<file path="config.mk">
export PLATFORM = asap7
export DESIGN_NAME = gobou_ctrl_fc
export DESIGN_NICKNAME = d
export VERILOG_FILES = /design/src/rtl/gobou_ctrl_fc.sv
export SDC_FILE = /design/constraint.sdc
export NUM_CORES = 1
export LEC_CHECK = 0
export BUFFER_PORTS_ARGS = -buffer_cell BUFx2_ASAP7_75t_R
export CAP_MARGIN = 20
export CORE_ASPECT_RATIO = 0.5
export CORE_UTILIZATION = 35
export CORNER = TC
export CTS_CLUSTER_DIAMETER = 50
export DETAILED_ROUTE_END_ITERATION = 16
export PLACE_DENSITY = 0.55
export SYNTH_ARGS = -nofsm -noshare
export SYNTH_HDL_FRONTEND = slang
export SYNTH_SLANG_ARGS = --single-unit
export TNS_END_PERCENT = 10
</file>
<file path="constraint.sdc">
# times in ps, capacitances in fF
create_clock -name clk -period 2070 [get_ports clk]
set_input_delay 310.5 -clock clk [delete_from_list [all_inputs] [get_ports clk]]
set_output_delay 310.5 -clock clk [all_outputs]
set_load 3 [all_outputs]
</file>
<file path="src/rtl/gobou_ctrl_fc.sv">
// -----------------------------------------------------------------------------
// gobou_ctrl_fc
// Control sequencer for a gobou fully-connected layer. On a req pulse in IDLE
// it latches the layer parameters, then for every group of LANES output
// neurons it streams n_in ctrl beats (start/valid/stop) with input and weight
// read addresses. It waits D_PIPE cycles for the MAC/bias/activation pipeline
// to drain and then issues one output write per valid lane of the group.
//
// Ports
//   clk       clock
//   xrst      synchronous reset, active-high
//   req       start-layer pulse, sampled only in IDLE
//   n_in      number of input neurons (non-zero)
//   n_out     number of output neurons (non-zero)
//   in_base   input memory base address
//   w_base    weight memory base address
//   out_base  output memory base address
//   ack       high while IDLE (ready / done)
//   out_ctrl  ctrl_bus toward the MAC pipeline: [2]=start [1]=valid [0]=stop
//   in_addr   input memory read address
//   w_addr    weight memory read address (one LANES-wide word per row)
//   out_we    output memory write enable
//   out_addr  output memory write address
//   out_lane  lane index selecting the result word for the current write
//
// Every output is a flop. Next-state values are computed first and the
// output flops are then loaded from those next-state values, so each output
// already reflects the state it is reported in without any combinational
// path from an input.
// -----------------------------------------------------------------------------
module gobou_ctrl_fc #(
    parameter  int LANES  = 16,
    parameter  int IN_W   = 12,
    parameter  int OUT_W  = 10,
    parameter  int W_W    = 16,
    parameter  int D_PIPE = 6,
    localparam int LANE_W = (LANES > 1) ? $clog2(LANES) : 1
) (
    input  logic              clk,
    input  logic              xrst,
    input  logic              req,
    input  logic [IN_W-1:0]   n_in,
    input  logic [OUT_W-1:0]  n_out,
    input  logic [IN_W-1:0]   in_base,
    input  logic [W_W-1:0]    w_base,
    input  logic [OUT_W-1:0]  out_base,
    output logic              ack,
    output logic [2:0]        out_ctrl,
    output logic [IN_W-1:0]   in_addr,
    output logic [W_W-1:0]    w_addr,
    output logic              out_we,
    output logic [OUT_W-1:0]  out_addr,
    output logic [LANE_W-1:0] out_lane
);

    localparam int DCNT_W = $clog2(D_PIPE + 1);

    typedef enum logic [2:0] {
        IDLE,
        MAC,
        DRAIN,
        WRITE,
        DONE
    } state_e;

    // Sequencing state
    state_e              state_q,    state_d;
    logic [IN_W-1:0]     i_q,        i_d;
    logic [DCNT_W-1:0]   dcnt_q,     dcnt_d;
    logic [LANE_W-1:0]   k_q,        k_d;

    // Latched layer parameters, advanced once per group
    logic [IN_W-1:0]     n_in_q,     n_in_d;
    logic [IN_W-1:0]     in_base_q,  in_base_d;
    logic [W_W-1:0]      w_row_q,    w_row_d;    // w_base + group*n_in
    logic [OUT_W-1:0]    out_grp_q,  out_grp_d;  // out_base + group*LANES
    logic [OUT_W-1:0]    rem_q,      rem_d;      // n_out - group*LANES

    // Registered outputs
    logic                ack_q,      ack_d;
    logic [2:0]          out_ctrl_q, out_ctrl_d;
    logic [IN_W-1:0]     in_addr_q,  in_addr_d;
    logic [W_W-1:0]      w_addr_q,   w_addr_d;
    logic                out_we_q,   out_we_d;
    logic [OUT_W-1:0]    out_addr_q, out_addr_d;
    logic [LANE_W-1:0]   out_lane_q, out_lane_d;

    // Lane index of the last write in the current group: the group is full
    // unless fewer than LANES outputs remain.
    logic                full_grp;
    logic                more_grps;
    logic [LANE_W-1:0]   last_lane;

    assign full_grp  = (rem_q >= OUT_W'(LANES));
    assign more_grps = (rem_q >  OUT_W'(LANES));
    assign last_lane = full_grp ? LANE_W'(LANES - 1)
                                : (rem_q[LANE_W-1:0] - LANE_W'(1));

    always_comb begin
        // NOTE: every signal assigned here gets a default first; a path that
        // leaves one unassigned would infer a latch.
        state_d    = state_q;
        i_d        = i_q;
        dcnt_d     = dcnt_q;
        k_d        = k_q;
        n_in_d     = n_in_q;
        in_base_d  = in_base_q;
        w_row_d    = w_row_q;
        out_grp_d  = out_grp_q;
        rem_d      = rem_q;

        unique case (state_q)
            IDLE: begin
                if (req) begin
                    n_in_d    = n_in;
                    in_base_d = in_base;
                    w_row_d   = w_base;
                    out_grp_d = out_base;
                    rem_d     = n_out;
                    i_d       = '0;
                    state_d   = MAC;
                end
            end
            MAC: begin
                if (i_q == n_in_q - IN_W'(1)) begin
                    dcnt_d  = '0;
                    state_d = DRAIN;
                end else begin
                    i_d = i_q + IN_W'(1);
                end
            end
            DRAIN: begin
                if (dcnt_q == DCNT_W'(D_PIPE - 1)) begin
                    k_d     = '0;
                    state_d = WRITE;
                end else begin
                    dcnt_d = dcnt_q + DCNT_W'(1);
                end
            end
            WRITE: begin
                if (k_q == last_lane) begin
                    if (more_grps) begin
                        rem_d     = rem_q - OUT_W'(LANES);
                        w_row_d   = w_row_q + W_W'(n_in_q);
                        out_grp_d = out_grp_q + OUT_W'(LANES);
                        i_d       = '0;
                        state_d   = MAC;
                    end else begin
                        state_d = DONE;
                    end
                end else begin
                    k_d = k_q + LANE_W'(1);
                end
            end
            DONE:    state_d = IDLE;
            default: state_d = IDLE;
        endcase

        // Outputs follow the state being entered; addresses hold their last
        // value outside the state that drives them.
        ack_d      = (state_d == IDLE);
        out_ctrl_d = 3'b000;
        in_addr_d  = in_addr_q;
        w_addr_d   = w_addr_q;
        out_we_d   = 1'b0;
        out_addr_d = out_addr_q;
        out_lane_d = out_lane_q;

        if (state_d == MAC) begin
            out_ctrl_d = {(i_d == '0), 1'b1, (i_d == n_in_d - IN_W'(1))};
            in_addr_d  = in_base_d + i_d;
            w_addr_d   = w_row_d + W_W'(i_d);
        end
        if (state_d == WRITE) begin
            out_we_d   = 1'b1;
            out_lane_d = k_d;
            out_addr_d = out_grp_d + OUT_W'(k_d);
        end
    end

    always_ff @(posedge clk) begin
        // NOTE: sequential state uses non-blocking assignments only, so every
        // flop samples the pre-edge value of every other flop.
        if (xrst) begin
            state_q    <= IDLE;
            i_q        <= '0;
            dcnt_q     <= '0;
            k_q        <= '0;
            n_in_q     <= '0;
            in_base_q  <= '0;
            w_row_q    <= '0;
            out_grp_q  <= '0;
            rem_q      <= '0;
            ack_q      <= 1'b1;
            out_ctrl_q <= 3'b000;
            in_addr_q  <= '0;
            w_addr_q   <= '0;
            out_we_q   <= 1'b0;
            out_addr_q <= '0;
            out_lane_q <= '0;
        end else begin
            state_q    <= state_d;
            i_q        <= i_d;
            dcnt_q     <= dcnt_d;
            k_q        <= k_d;
            n_in_q     <= n_in_d;
            in_base_q  <= in_base_d;
            w_row_q    <= w_row_d;
            out_grp_q  <= out_grp_d;
            rem_q      <= rem_d;
            ack_q      <= ack_d;
            out_ctrl_q <= out_ctrl_d;
            in_addr_q  <= in_addr_d;
            w_addr_q   <= w_addr_d;
            out_we_q   <= out_we_d;
            out_addr_q <= out_addr_d;
            out_lane_q <= out_lane_d;
        end
    end

    assign ack      = ack_q;
    assign out_ctrl = out_ctrl_q;
    assign in_addr  = in_addr_q;
    assign w_addr   = w_addr_q;
    assign out_we   = out_we_q;
    assign out_addr = out_addr_q;
    assign out_lane = out_lane_q;

endmodule
</file>
== Word-level counts from Yosys, hierarchy flattened ==
Index checks and enable logic that the tools add are counted.

* Shift-type cells: 0
* $mul: 0
* Reduce and logical (&&, ||, !) cells: 8
* Bitwise operators: 1
* Add/subtract/negate cells: 12
* Equality and inequality tests: 14
* Divide/modulo/power cells: 0
* Multiplexer cells: 36
* $lt $le $gt $ge: 2

{| class="wikitable"
|+ Operators by type and width
! operator !! number
|-
| $mux W12 || 8
|-
| $mux W10 || 6
|-
| $mux W16 || 3
|-
| $pmux W10 S2 || 2
|-
| $pmux W12 S3 || 1
|-
| $add A16 B12 Y16 || 2
|-
| $pmux W16 S2 || 1
|-
| $eq A12 B12 Y1 || 2
|-
| $sub A12 B1 Y12 const B || 2
|-
| $mux W3 || 7
|-
| $add A12 B1 Y12 const B || 1
|-
| $add A12 B12 Y12 || 1
|-
| $logic_not A12 Y1 || 1
|-
| $mux W4 || 3
|-
| $pmux W3 S4 || 1
|-
| $add A10 B4 Y10 || 1
|-
| $add A10 B5 Y10 const B || 1
|-
| $ge A10 B5 Y1 const B || 1
|-
| $gt A10 B5 Y1 const B || 1
|-
| $ne A2 B2 Y1 const B || 5
|-
| $sub A10 B5 Y10 const B || 1
|-
| $eq A3 B2 Y1 const B || 3
|-
| $pmux W4 S2 || 1
|-
| $eq A3 B1 Y1 const B || 2
|-
| other kinds (14) || 16
|}

* Memory bits (read-only): 0
* Bits in latches: 0
* Word-level logic and storage cells: 90
* Memory bits (writable): 0
* Memories kept: 0
* Register bits after elaboration: 129
* Input bits: 63

== Logic depth before layout (Yosys ltp) ==
Gate-level depths: netlist of the first run.

* Depth after elaboration: 8
* Gate-level depth with buffers: 22
* Gate-level depth less buffers: 21

== Worst setup path before layout of the first run ==
OpenSTA, ideal clock, no wires.

* Kind: input-to-reg
* Start point: input req
* End point: register out_addr_q[9] (netlist: out_addr[9])
* Cell stages on the path: 17
* Arrival time: 833.7 ps
* Setup slack: 1,214.7 ps
* Setup time: 21.6 ps
* Cell sequence: NAND2x1 -> BUFx2 -> BUFx2 -> BUFx2 -> BUFx2 -> BUFx2 -> NAND2x1 -> OA211x2 -> FAx1 -> OA31x2 -> OA33x2 -> OR4x1 -> OR2x2 -> OR2x2 -> XNOR2x2 -> OR2x2 -> AOI21x1

* Word-level cells in the longest chain between the ends: 3

{| class="wikitable"
|+ RTL lines
! item !! RTL line !! text
|-
| start: declaration || 41 || <nowiki>input logic req,</nowiki>
|-
| $mux W10 or $mux W3 (tied branches) || 114 || <nowiki>if (req) begin</nowiki>
|-
| $pmux W10 S2 or $pmux W3 S4 (tied branches) || 112 || <nowiki>unique case (state_q)</nowiki>
|-
| $add A10 B4 Y10 or $eq A3 B2 Y1 (tied branches) || 177, 174 ||
|-
| end signal: assignment || 216 || <nowiki>out_addr_q <= out_addr_d;</nowiki>
|-
| end: declaration || 85 || <nowiki>logic [OUT_W-1:0] out_addr_q, out_addr_d;</nowiki>
|}

Several ways; a longest one is shown, not always the timed one.
A chain may end at the register's enable or synchronous reset.

== Worst setup path after layout of the first run ==
* Start point: input req
* End point: register in_addr_q[10] (netlist: in_addr[10])

* Word-level cells in the longest chain between the ends: 3

{| class="wikitable"
|+ RTL lines
! item !! RTL line !! text
|-
| $mux W12 || 114 ||
|-
| $pmux W12 S3 || 112 ||
|-
| net i_d[1] || 68 || <nowiki>logic [IN_W-1:0] i_q, i_d;</nowiki>
|-
| $add A12 B12 Y12 || 171 || <nowiki>in_addr_d = in_base_d + i_d;</nowiki>
|-
| end signal: assignment || 213 || <nowiki>in_addr_q <= in_addr_d;</nowiki>
|-
| end: declaration || 82 || <nowiki>logic [IN_W-1:0] in_addr_q, in_addr_d;</nowiki>
|}

The timed path passes the listed nets, and every way through them passes these cells.

==> out/metrics.cfg, run 1 <==
[status]
outcome = finished, final reports clean

[worst_setup_path]
criticalPathCategory = primary input to register
cp_slowest_cell = BUFx3
r2r_cells = 18
crit_fanout = 61
r2r-start = rem_q[7]
reg2reg_to = out_addr[9]
critPathTopFamily = compound AO/OA/AOI/OAI gates
critPathRequiredTime_ps = 2121
crit_start = req
regToRegSetupSlack_ps = 1331
worstSetupEndpointType = register
crit_arrival_ps = 875
critPathBufInv = 3
cp_cell_sequence = BUFx2 > NAND2x1 > BUFx3 > NAND2x1 > AND2x2 > OA211x2 > INVx1 > FAx1 > OA21x2 > OA31x2 > AO221x1 > OA211x2 > OR3x1 > AO21x1 > AOI21x1
slowest_delay_ps = 62
cp-start-kind = primary input

[cells_and_area]
diodes = 0
drive_gt1_share_pct = 39.5
final_util_pct = 39.0
layout.nets = 1285
layout_common_cells = DFFHQNx1, NOR2x1, INVx1, BUFx2, AO21x1
layout_commonest_cell = DFFHQNx1
area_growth_pct = 10.1

[clocking]
postCtsSetupBuffers = 0
path_clk_slew_ps = 12
clkLatencyLatePin_ps = 80
cts-resized-gates = 0
root_buffer = BUFx8
cts.sinks = 129
ctsLongestPathBuffers = 2
htree_num_levels = 4
numCtsBuffers = 17
cts_hold_buf = 0
tritoncts = built

[global_routing]
grt_usage_pct = 8.11
grt_max_degree = 62
grt.overflow.total = 0
grt_pass1_wl_microns = 5030
first_global_vias = 9687

[sta]
tightest_slew_ps = 268
hold_viol_final = 0
finClkSkew_ps = 6.91
setup_viol = 0
tns_ps = 0
fin_crit_ps = 824
maxSlewViolCount = 0
hold_ws_ps = 61.2
fin_crit_sh_pct = 39.8
slew_headroom_pct = 16.1
fmax_mhz = 1210
grt_setup_unrepaired = no

[yosys]
synth_top_cell_area_share_pct = 26.6
syn_area_per_cell_sq_um = 0.122
synth.distinct_cells = 44
synthFlopType = DFFHQNx1
synth_seq_cells = 129
yosysWarnings = 1
async_flop_share_pct = 0
synth.largest_area_cell = DFFHQNx1
synth_area_sq_um = 141
synthCells = 1163
synth-seq-area-share_pct = 26.6
synth.area.top_cells = DFFHQNx1, NOR2x1, XNOR2x2
synth_nets = 1233

[route]
wire_per_inst_microns = 2.46
via_count = 10600
drc = 0
first_pass_iters = 4
drtAntennaViolNets = 0
drtIter0Drc = 226
via_per_inst = 7.80
wl_microns = 3340

[floorplan]
num_rows = 52
ioPinCount = 110
die_w_microns = 30.4
core-area_sq_um = 399
dieArea_sq_um = 493
die_y_microns = 16.2
start_util_pct = 35.5

[min_path]
min_path_type = register to register
min_delay_worst_endpoint = out_lane[0]
whs_path_depth = 1
hp-start = out_lane[0]

[pwr]
p_switching_uw = 74.0
peakVddDrop_mv = 0.726
p_leak_nw = 140
clockPowerShare_pct = 45.1
power_frac_seq_pct = 32.0
internal_power_uw = 197
swShare_pct = 27.3
power_density_mw_per_mm2 = 1740
pwr-share-comb_pct = 22.9

[placed_design]
dp_hpwl_microns = 2530
gp_congestion = 0.589
portBuffers = 109

[run]
cap_violations = 0

## through the flow
step / power [mW] / cell area (sq um) / setup slack, ps / instances
after floorplan: 0.142 / 141 / 1215 / 1163
after global placement: 0.150 / 147 / 1176 / 1327
after detailed placement: 0.151 / 147 / 1172 / 1327
after CTS: 0.273 / 156 / 1253 / 1358
after global routing: 0.278 / 156 / 1234 / 1358
final: 0.272 / 156 / 1246 / 1358
## worst max-delay path by stage
stage               cells past startpoint  slack, ps          end
floorplan                              17       1215  out_addr[9]
global placement                       15       1176   w_addr[12]
detailed placement                     15       1172   w_addr[12]
CTS                                    15       1253   w_addr[12]
global route                           15       1234  in_addr[10]
finish                                 15       1246  in_addr[10]
## sequential cells by signal (all words and copies together) (netlist names), 10 cells and up
signal     cells
w_addr        16
w_row_q       16
i_q           12
in_addr       12
in_base_q     12
n_in_q        12
out_addr      10
out_grp_q     10
rem_q         10
## metal layers
metal	wire (microns)	track usage (%)	part of all wire, %	up-vias
M7	0	0	0	-
M6	0	0	0	0
M5	108	2.04	3.2	2
M4	234	2.41	7.0	126
M3	1600	16.3	48	575
M2	1390	18.7	42	5827
M1	-	-	-	4060
## kinds of logic after synthesis
| family | synth area share (%) |
|---|---|
| DFF | 26.6 |
| and+or+nand+nor | 26.6 |
| xor gates and xnor gates | 10.2 |
| AOI/OAI and AO/OA | 25.4 |
| adders and majority gates | 3.05 |
| buffers and inverters | 8.06 |
## worst reg2reg max path, stage delays in order (launching register included)
cell and delay [ps]:
DFFHQNx1 68, AND4x1 53, AND3x1 38, XNOR2x2 29
AND4x1 44, NAND3x1 38, NAND2x1 80, OA21x2 49
NOR2x1 18, AOI21x1 29, FAx1 32, OA31x2 38
OA33x2 44, OR4x1 46, OR2x2 29, OR2x2 25
XNOR2x2 27, OR2x2 23, AOI21x1 12
## cells in the mapped netlist, types with 6 or more instances
cell	number
OA31x2	6
NOR2x1	116
AND2x2	63
AOI211x1	10
OR4x1	15
OA21x2	53
AND4x1	18
XOR2x2	36
BUFx2	68
NAND3x1	6
OR2x2	34
INVx1	114
XNOR2x2	52
AND3x1	41
DFFHQNx1	129
OAI21x1	24
OA211x2	50
AOI22x1	6
AOI21x1	20
NAND2x1	70
AO22x1	6
OR3x1	35
AO21x1	86
MAJx2	22
AO32x1	13
AND5x1	7
AO221x1	6
FAx1	7
## layout make-up
| class | count | area [sq um] |
|---|---|---|
| clock inverter | 2 | 0.146 |
| multi-input combinational | 840 | 92.4 |
| clock buffer | 29 | 8.40 |
| inverter | 114 | 4.99 |
| fill | 1969 | 243 |
| sequential | 129 | 37.6 |
| timing repair buffer | 113 | 8.31 |
| tap | 131 | 3.82 |
## power groups by stage
stage / logic [mW] / clock network [mW] / registers [mW]
final: 0.0621 / 0.123 / 0.0870
after global routing: 0.0649 / 0.126 / 0.0873
after CTS: 0.0622 / 0.124 / 0.0870
after detailed placement: 0.0620 / 0 / 0.0888
after global placement: 0.0617 / 0 / 0.0888
after floorplan: 0.0560 / 0 / 0.0861
No activity file was read; power rests on OpenSTA's default activity.
==> run 2, diff against run 1 <==
- clock period: 2070 -> 810 ps (I/O delays scaled with it)
==> run 2 against run 1 <==
Critical path depth rose by 3. Power rose to 2.5 times the previous value. Register-to-register slack got worse by 1200 ps. Cell area barely moved. Cell count rose by 0.37%. Critical endpoint is now out_addr[9].
==> out/metrics.cfg, run 2 (synthesis gave the netlist of run 1 again) <==
[worst_setup_path]
path_depth = 18  ; +3
cp_slowest_cell = DFFHQNx1
cp_cell_sequence = AND4x1 > AND3x1 > XNOR2x2 > AND4x1 > NAND3x1 > NAND2x1 > OA21x2 > NOR2x1 > AOI21x1 > FAx1 > OA31x2 > OA33x2 > OR4x1 > OR2x2 > OR2x2 > XNOR2x2 > OR2x2 > AOI21x1
cpMostUsedCell = OR2x2
crit_fanout = 13  ; -79%
critPathRequiredTime_ps = 870  ; -1251 ps
r2r_cells = 18  ; unchanged
critPathBufInv = 0  ; -3
crit_arrival_ps = 778  ; -97 ps
slowest_delay_ps = 66  ; +4 ps
cp-start-kind = register
critPathTopFamily = simple AND/OR/NAND/NOR gates
criticalPathCategory = register to register
worstSetupEndpointType = register

[pwr]
p_leak_nw = 140  ; about the same
peakVddDrop_mv = 1.87  ; +160%
power_density_mw_per_mm2 = 4370  ; +150%
p_total_uw = 681  ; +150%

[cells_and_area]
fin_area_sq_um = 156  ; about the same
layout_commonest_cell = DFFHQNx1
diodes = 0  ; unchanged
layout_common_cells = DFFHQNx1, NOR2x1, INVx1, BUFx2, AO21x1
layout.nets = 1289  ; +0.31%
drive_gt1_share_pct = 39.8  ; +0.25 points
area_growth_pct = 10.0  ; about the same
final_cells = 1363  ; +0.37%

[clocking]
htree_num_levels = 4  ; unchanged
clkLatencyLatePin_ps = 81  ; about the same
ctsLongestPathBuffers = 2  ; unchanged
numCtsBuffers = 17  ; unchanged
tritoncts = built
path_clk_slew_ps = 13  ; about the same
cts_hold_buf = 0  ; unchanged
root_buffer = BUFx8
cts-resized-gates = 0  ; unchanged
cts.sinks = 129  ; unchanged
postCtsSetupBuffers = 0  ; unchanged

[placed_design]
dp_hpwl_microns = 2520  ; -0.34%
place_ws_ps = 104  ; -1068 ps
placed_cells = 1331  ; +0.30%
portBuffers = 109  ; unchanged
placed_area_sq_um = 148  ; +0.24%
gp_congestion = 0.586  ; -0.56%

[global_routing]
grt_usage_pct = 8.20  ; +0.088 points
grt.overflow.total = 0  ; unchanged
grt_pass1_wl_microns = 5100  ; +1.4%
first_global_vias = 9804  ; +1.2%
grt_max_degree = 55  ; -11%

[floorplan]
core-area_sq_um = 399  ; unchanged
die_w_microns = 30.4  ; unchanged
die_y_microns = 16.2  ; unchanged
num_rows = 52  ; unchanged
ioPinCount = 110  ; unchanged
start_util_pct = 35.5  ; unchanged
dieArea_sq_um = 493  ; unchanged

[min_path]
min_path_type = register to register
whs_path_depth = 1  ; unchanged

[sta]
maxSlewViolCount = 0  ; unchanged
fmax_mhz = 1390
finClkSkew_ps = 7.72  ; +0.811 ps
grt_setup_unrepaired = no
fin_ws_ps = 91.8  ; -1154 ps
fin_crit_ps = 718
slew_headroom_pct = 22.3  ; +6.2 points
tightest_slew_ps = 249  ; -19.8 ps
fin_crit_sh_pct = 88.7
hold_viol_final = 0  ; unchanged
tns_ps = 0  ; unchanged
setup_viol = 0  ; unchanged

[route]
drc = 0  ; unchanged
wl_microns = 3330  ; -0.36%
m3_length_microns = 1640  ; +2.5%
first_pass_iters = 4  ; unchanged
drtAntennaViolNets = 0  ; unchanged
drtIter0Drc = 215  ; -4.9%
via_per_inst = 7.61  ; -2.4%
dr_wl_m4_microns = 221  ; -5.6%
via_count = 10400  ; -2.0%
m2_length_microns = 1360  ; -2.7%
wire_per_inst_microns = 2.44  ; -0.73%

[run]
cap_violations = 0  ; unchanged

[status]
outcome = finished, final reports clean

[run 2: changes by cell type in the layout (fill, tap and decap cells not counted)]
cell	change
BUFx3	+4
BUFx2	-2
BUFx24	-2
INVx5	+3
BUFx10	+1
INVx6	+1
[run 2: layer usage]
layer | share of wire (%) | track usage (%)
M6 | 0 | 0
M3 | 49 | 17.3
M2 | 41 | 18.2
M7 | 0 | 0
M4 | 6.6 | 2.25
M5 | 3.2 | 1.92
[run 2: final timing paths]
check	startpoint	endpoint	slack (ps)
setup / recovery	rem_q[7]	out_addr[9]	92
setup reg to reg	rem_q[7]	out_addr[9]	92
hold reg to reg	out_lane[0]	out_lane[0]	61
hold / removal	out_lane[0]	out_lane[0]	61
[run 2: cell type report]
type	count	area [sq um]
fill	1947	243
multi-input combinational	840	92.4
sequential	129	37.6
timing repair buffer	117	8.66
clock buffer	26	7.58
inverter	114	4.99
tap	131	3.82
clock inverter	6	0.569
[run 2: metrics by stage]
step	hold WS (ps)	utilization, %
final	61.1	39.0
after global routing	65.8	39.0
after CTS	62.5	39.0
after detailed placement	62.4	37.0
after global placement	63.4	37.0
after floorplan	56.8	-
[run 2: report_power, final]
part | switching [mW] | internal, mW
sequential | 0.0137 | 0.208
combinational | 0.0830 | 0.0756
clock | 0.0983 | 0.202
==> run 3, diff against run 2 <==
- BUFFER_PORTS_ARGS: -buffer_cell BUFx2_ASAP7_75t_R -> default
- DONT_BUFFER_PORTS: default -> 1
- PLACE_DENSITY: 0.55 -> 0.52
==> run 3 against run 2 <==
Worst setup slack got worse by 2.7 ps. Routed wire length is 0.45% lower. Via count is 3.3% lower. Power fell by 4.1%. Cell area is 5.3% lower. Largest cell class unchanged. Combinational power decreased by 9%. Utilization fell by 2.1 points. Count of clock-buffer cells in the layout unchanged. Clock power decreased by 4%. Critical endpoint unchanged. Sequential share of layout area increased by 1.4 points. First-iteration DRC count shrank 11%. Die area unchanged.
==> out/metrics.cfg, run 3 (synthesis gave the netlist of run 1 again) <==
[status]
outcome = finished, final reports clean

[placed_design]
portBuffers = 0  ; -100%
gp_congestion = 0.602  ; +2.8%
dp_hpwl_microns = 2550  ; +1.2%

[clocking]
ctsLongestPathBuffers = 2  ; unchanged
numCtsBuffers = 17  ; unchanged
cts_hold_buf = 0  ; unchanged
cts-resized-gates = 0  ; unchanged
tritoncts = built
path_clk_slew_ps = 14  ; about the same
root_buffer = BUFx8
postCtsSetupBuffers = 0  ; unchanged
cts.sinks = 129  ; unchanged
htree_num_levels = 4  ; unchanged
clkLatencyLatePin_ps = 81  ; about the same

[worst_setup_path]
cp-start-kind = register
critPathTopFamily = simple AND/OR/NAND/NOR gates
regToRegSetupSlack_ps = 89  ; -3 ps
cp_cell_sequence = AND4x1 > AND3x1 > XNOR2x2 > AND4x1 > NAND3x1 > NAND2x1 > OA21x2 > NOR2x1 > AOI21x1 > FAx1 > OA31x2 > OA33x2 > OR4x1 > OR2x2 > OR2x2 > XNOR2x2 > OR2x2 > AOI21x1
worstSetupEndpointType = register
critPathBufInv = 0  ; unchanged
crit_fanout = 13  ; unchanged
cp_slowest_cell = DFFHQNx1
crit_arrival_ps = 781  ; +3 ps
cpMostUsedCell = OR2x2
slowest_delay_ps = 68  ; +2 ps
critPathRequiredTime_ps = 870  ; about the same
criticalPathCategory = register to register

[cells_and_area]
layout_commonest_cell = DFFHQNx1
layout_common_cells = DFFHQNx1, NOR2x1, INVx1, AO21x1, NAND2x1
diodes = 0  ; unchanged
layout.nets = 1181  ; -8.4%
final_util_pct = 37.0  ; -2.1 points
fillers = 1913  ; -1.7%
area_growth_pct = 4.22
drive_gt1_share_pct = 33.9  ; -5.8 points

[sta]
tightest_slew_ps = 220  ; -28.6 ps
fin_crit_ps = 721  ; +2.71 ps
tns_ps = 0  ; unchanged
hold_viol_final = 0  ; unchanged
setup_viol = 0  ; unchanged
finClkSkew_ps = 7.38  ; -0.346 ps
fin_crit_sh_pct = 89.0  ; +0.33 points
fmax_mhz = 1390  ; -0.38%
grt_setup_unrepaired = no
slew_headroom_pct = 31.3  ; +8.9 points
maxSlewViolCount = 0  ; unchanged

[pwr]
power_density_mw_per_mm2 = 4430  ; +1.3%
p_leak_nw = 131  ; -6.8%
peakVddDrop_mv = 2.10  ; +13%

[route]
wire_per_inst_microns = 2.64  ; +8.2%
drtIter0Drc = 192  ; -11%
via_count = 10000  ; -3.3%
wl_microns = 3310  ; -0.45%
drtAntennaViolNets = 0  ; unchanged
drc = 0  ; unchanged
via_per_inst = 8.00  ; +5.1%
first_pass_iters = 4  ; unchanged

[global_routing]
grt_usage_pct = 8.10  ; -0.097 points
grtUsagem2_pct = 18.3  ; +0.097 points
grt.m3_usage_pct = 16.0  ; -1.3 points
grt-busiest-layer = M2
grt_pass1_wl_microns = 4980  ; -2.4%
grt_max_degree = 80  ; +45%
first_global_vias = 9027  ; -7.9%
grt_util_m4_pct = 2.66  ; +0.40 points
grt.overflow.total = 0  ; unchanged

[floorplan]
core-area_sq_um = 399  ; unchanged
die_y_microns = 16.2  ; unchanged
dieArea_sq_um = 493  ; unchanged
start_util_pct = 35.5  ; unchanged
num_rows = 52  ; unchanged
die_w_microns = 30.4  ; unchanged
ioPinCount = 110  ; unchanged

[min_path]
min_path_type = primary input to register

[run]
cap_violations = 0  ; unchanged

run 3: final cells by class:
type,count,area (sq um),share of cell area [%]
clock buffer,26,7.41,5.02
inverter,114,4.99,3.38
tap,131,3.82,2.59
multi-input combinational,840,92.4,62.7
clock inverter,5,0.365,0.247
sequential,129,37.6,25.5
timing repair buffer,9,0.787,0.534
run 3: routing by layer:
metal  part of all wire (%)  up-vias  wire (microns)
M1                        -     3851               -
M2                       41     5602            1370
M3                       47      460            1560
M4                      7.0      120             233
M5                      4.4        0             146
M6                        0        0               0
M7                        0        -               0
run 3: per-stage QoR:
step                      setup WS (ps)  std cells  total power [mW]  instance area, sq um  hold slack [ps]
after floorplan                     135       1163             0.363                   141             56.8
after global routing               65.3       1254             0.671                   147             48.7
after CTS                          92.5       1254             0.656                   147             45.8
after global placement              115       1223             0.369                   140             63.6
final                              89.1       1254             0.653                   147             52.3
after detailed placement           95.9       1223             0.370                   140             62.4
run 3: final timing paths:
check / cells after the start / start / end
worst max-delay path: 18 / rem_q[7] / out_addr[9]
worst min-delay path: 2 / out_base[0] / out_grp_q[0]
worst max register to register: 18 / rem_q[7] / out_addr[9]
worst min register to register: 1 / out_lane[0] / out_lane[0]
run 3: worst reg2reg max path: cells and delay by family, from the launching register on:
family | cells | stage delay [ps]
flip-flops | 1 | 68
AND/OR/NAND/NOR | 10 | 378
AO/OA/AOI/OAI | 5 | 167
adder cells (fa/ha/maj) | 1 | 32
XOR/XNOR | 2 | 56
run 3: where the power goes:
group / switching [mW] / internal (mW)
clock: 0.0923 / 0.195
sequential: 0.0135 / 0.208
combinational: 0.0765 / 0.0672
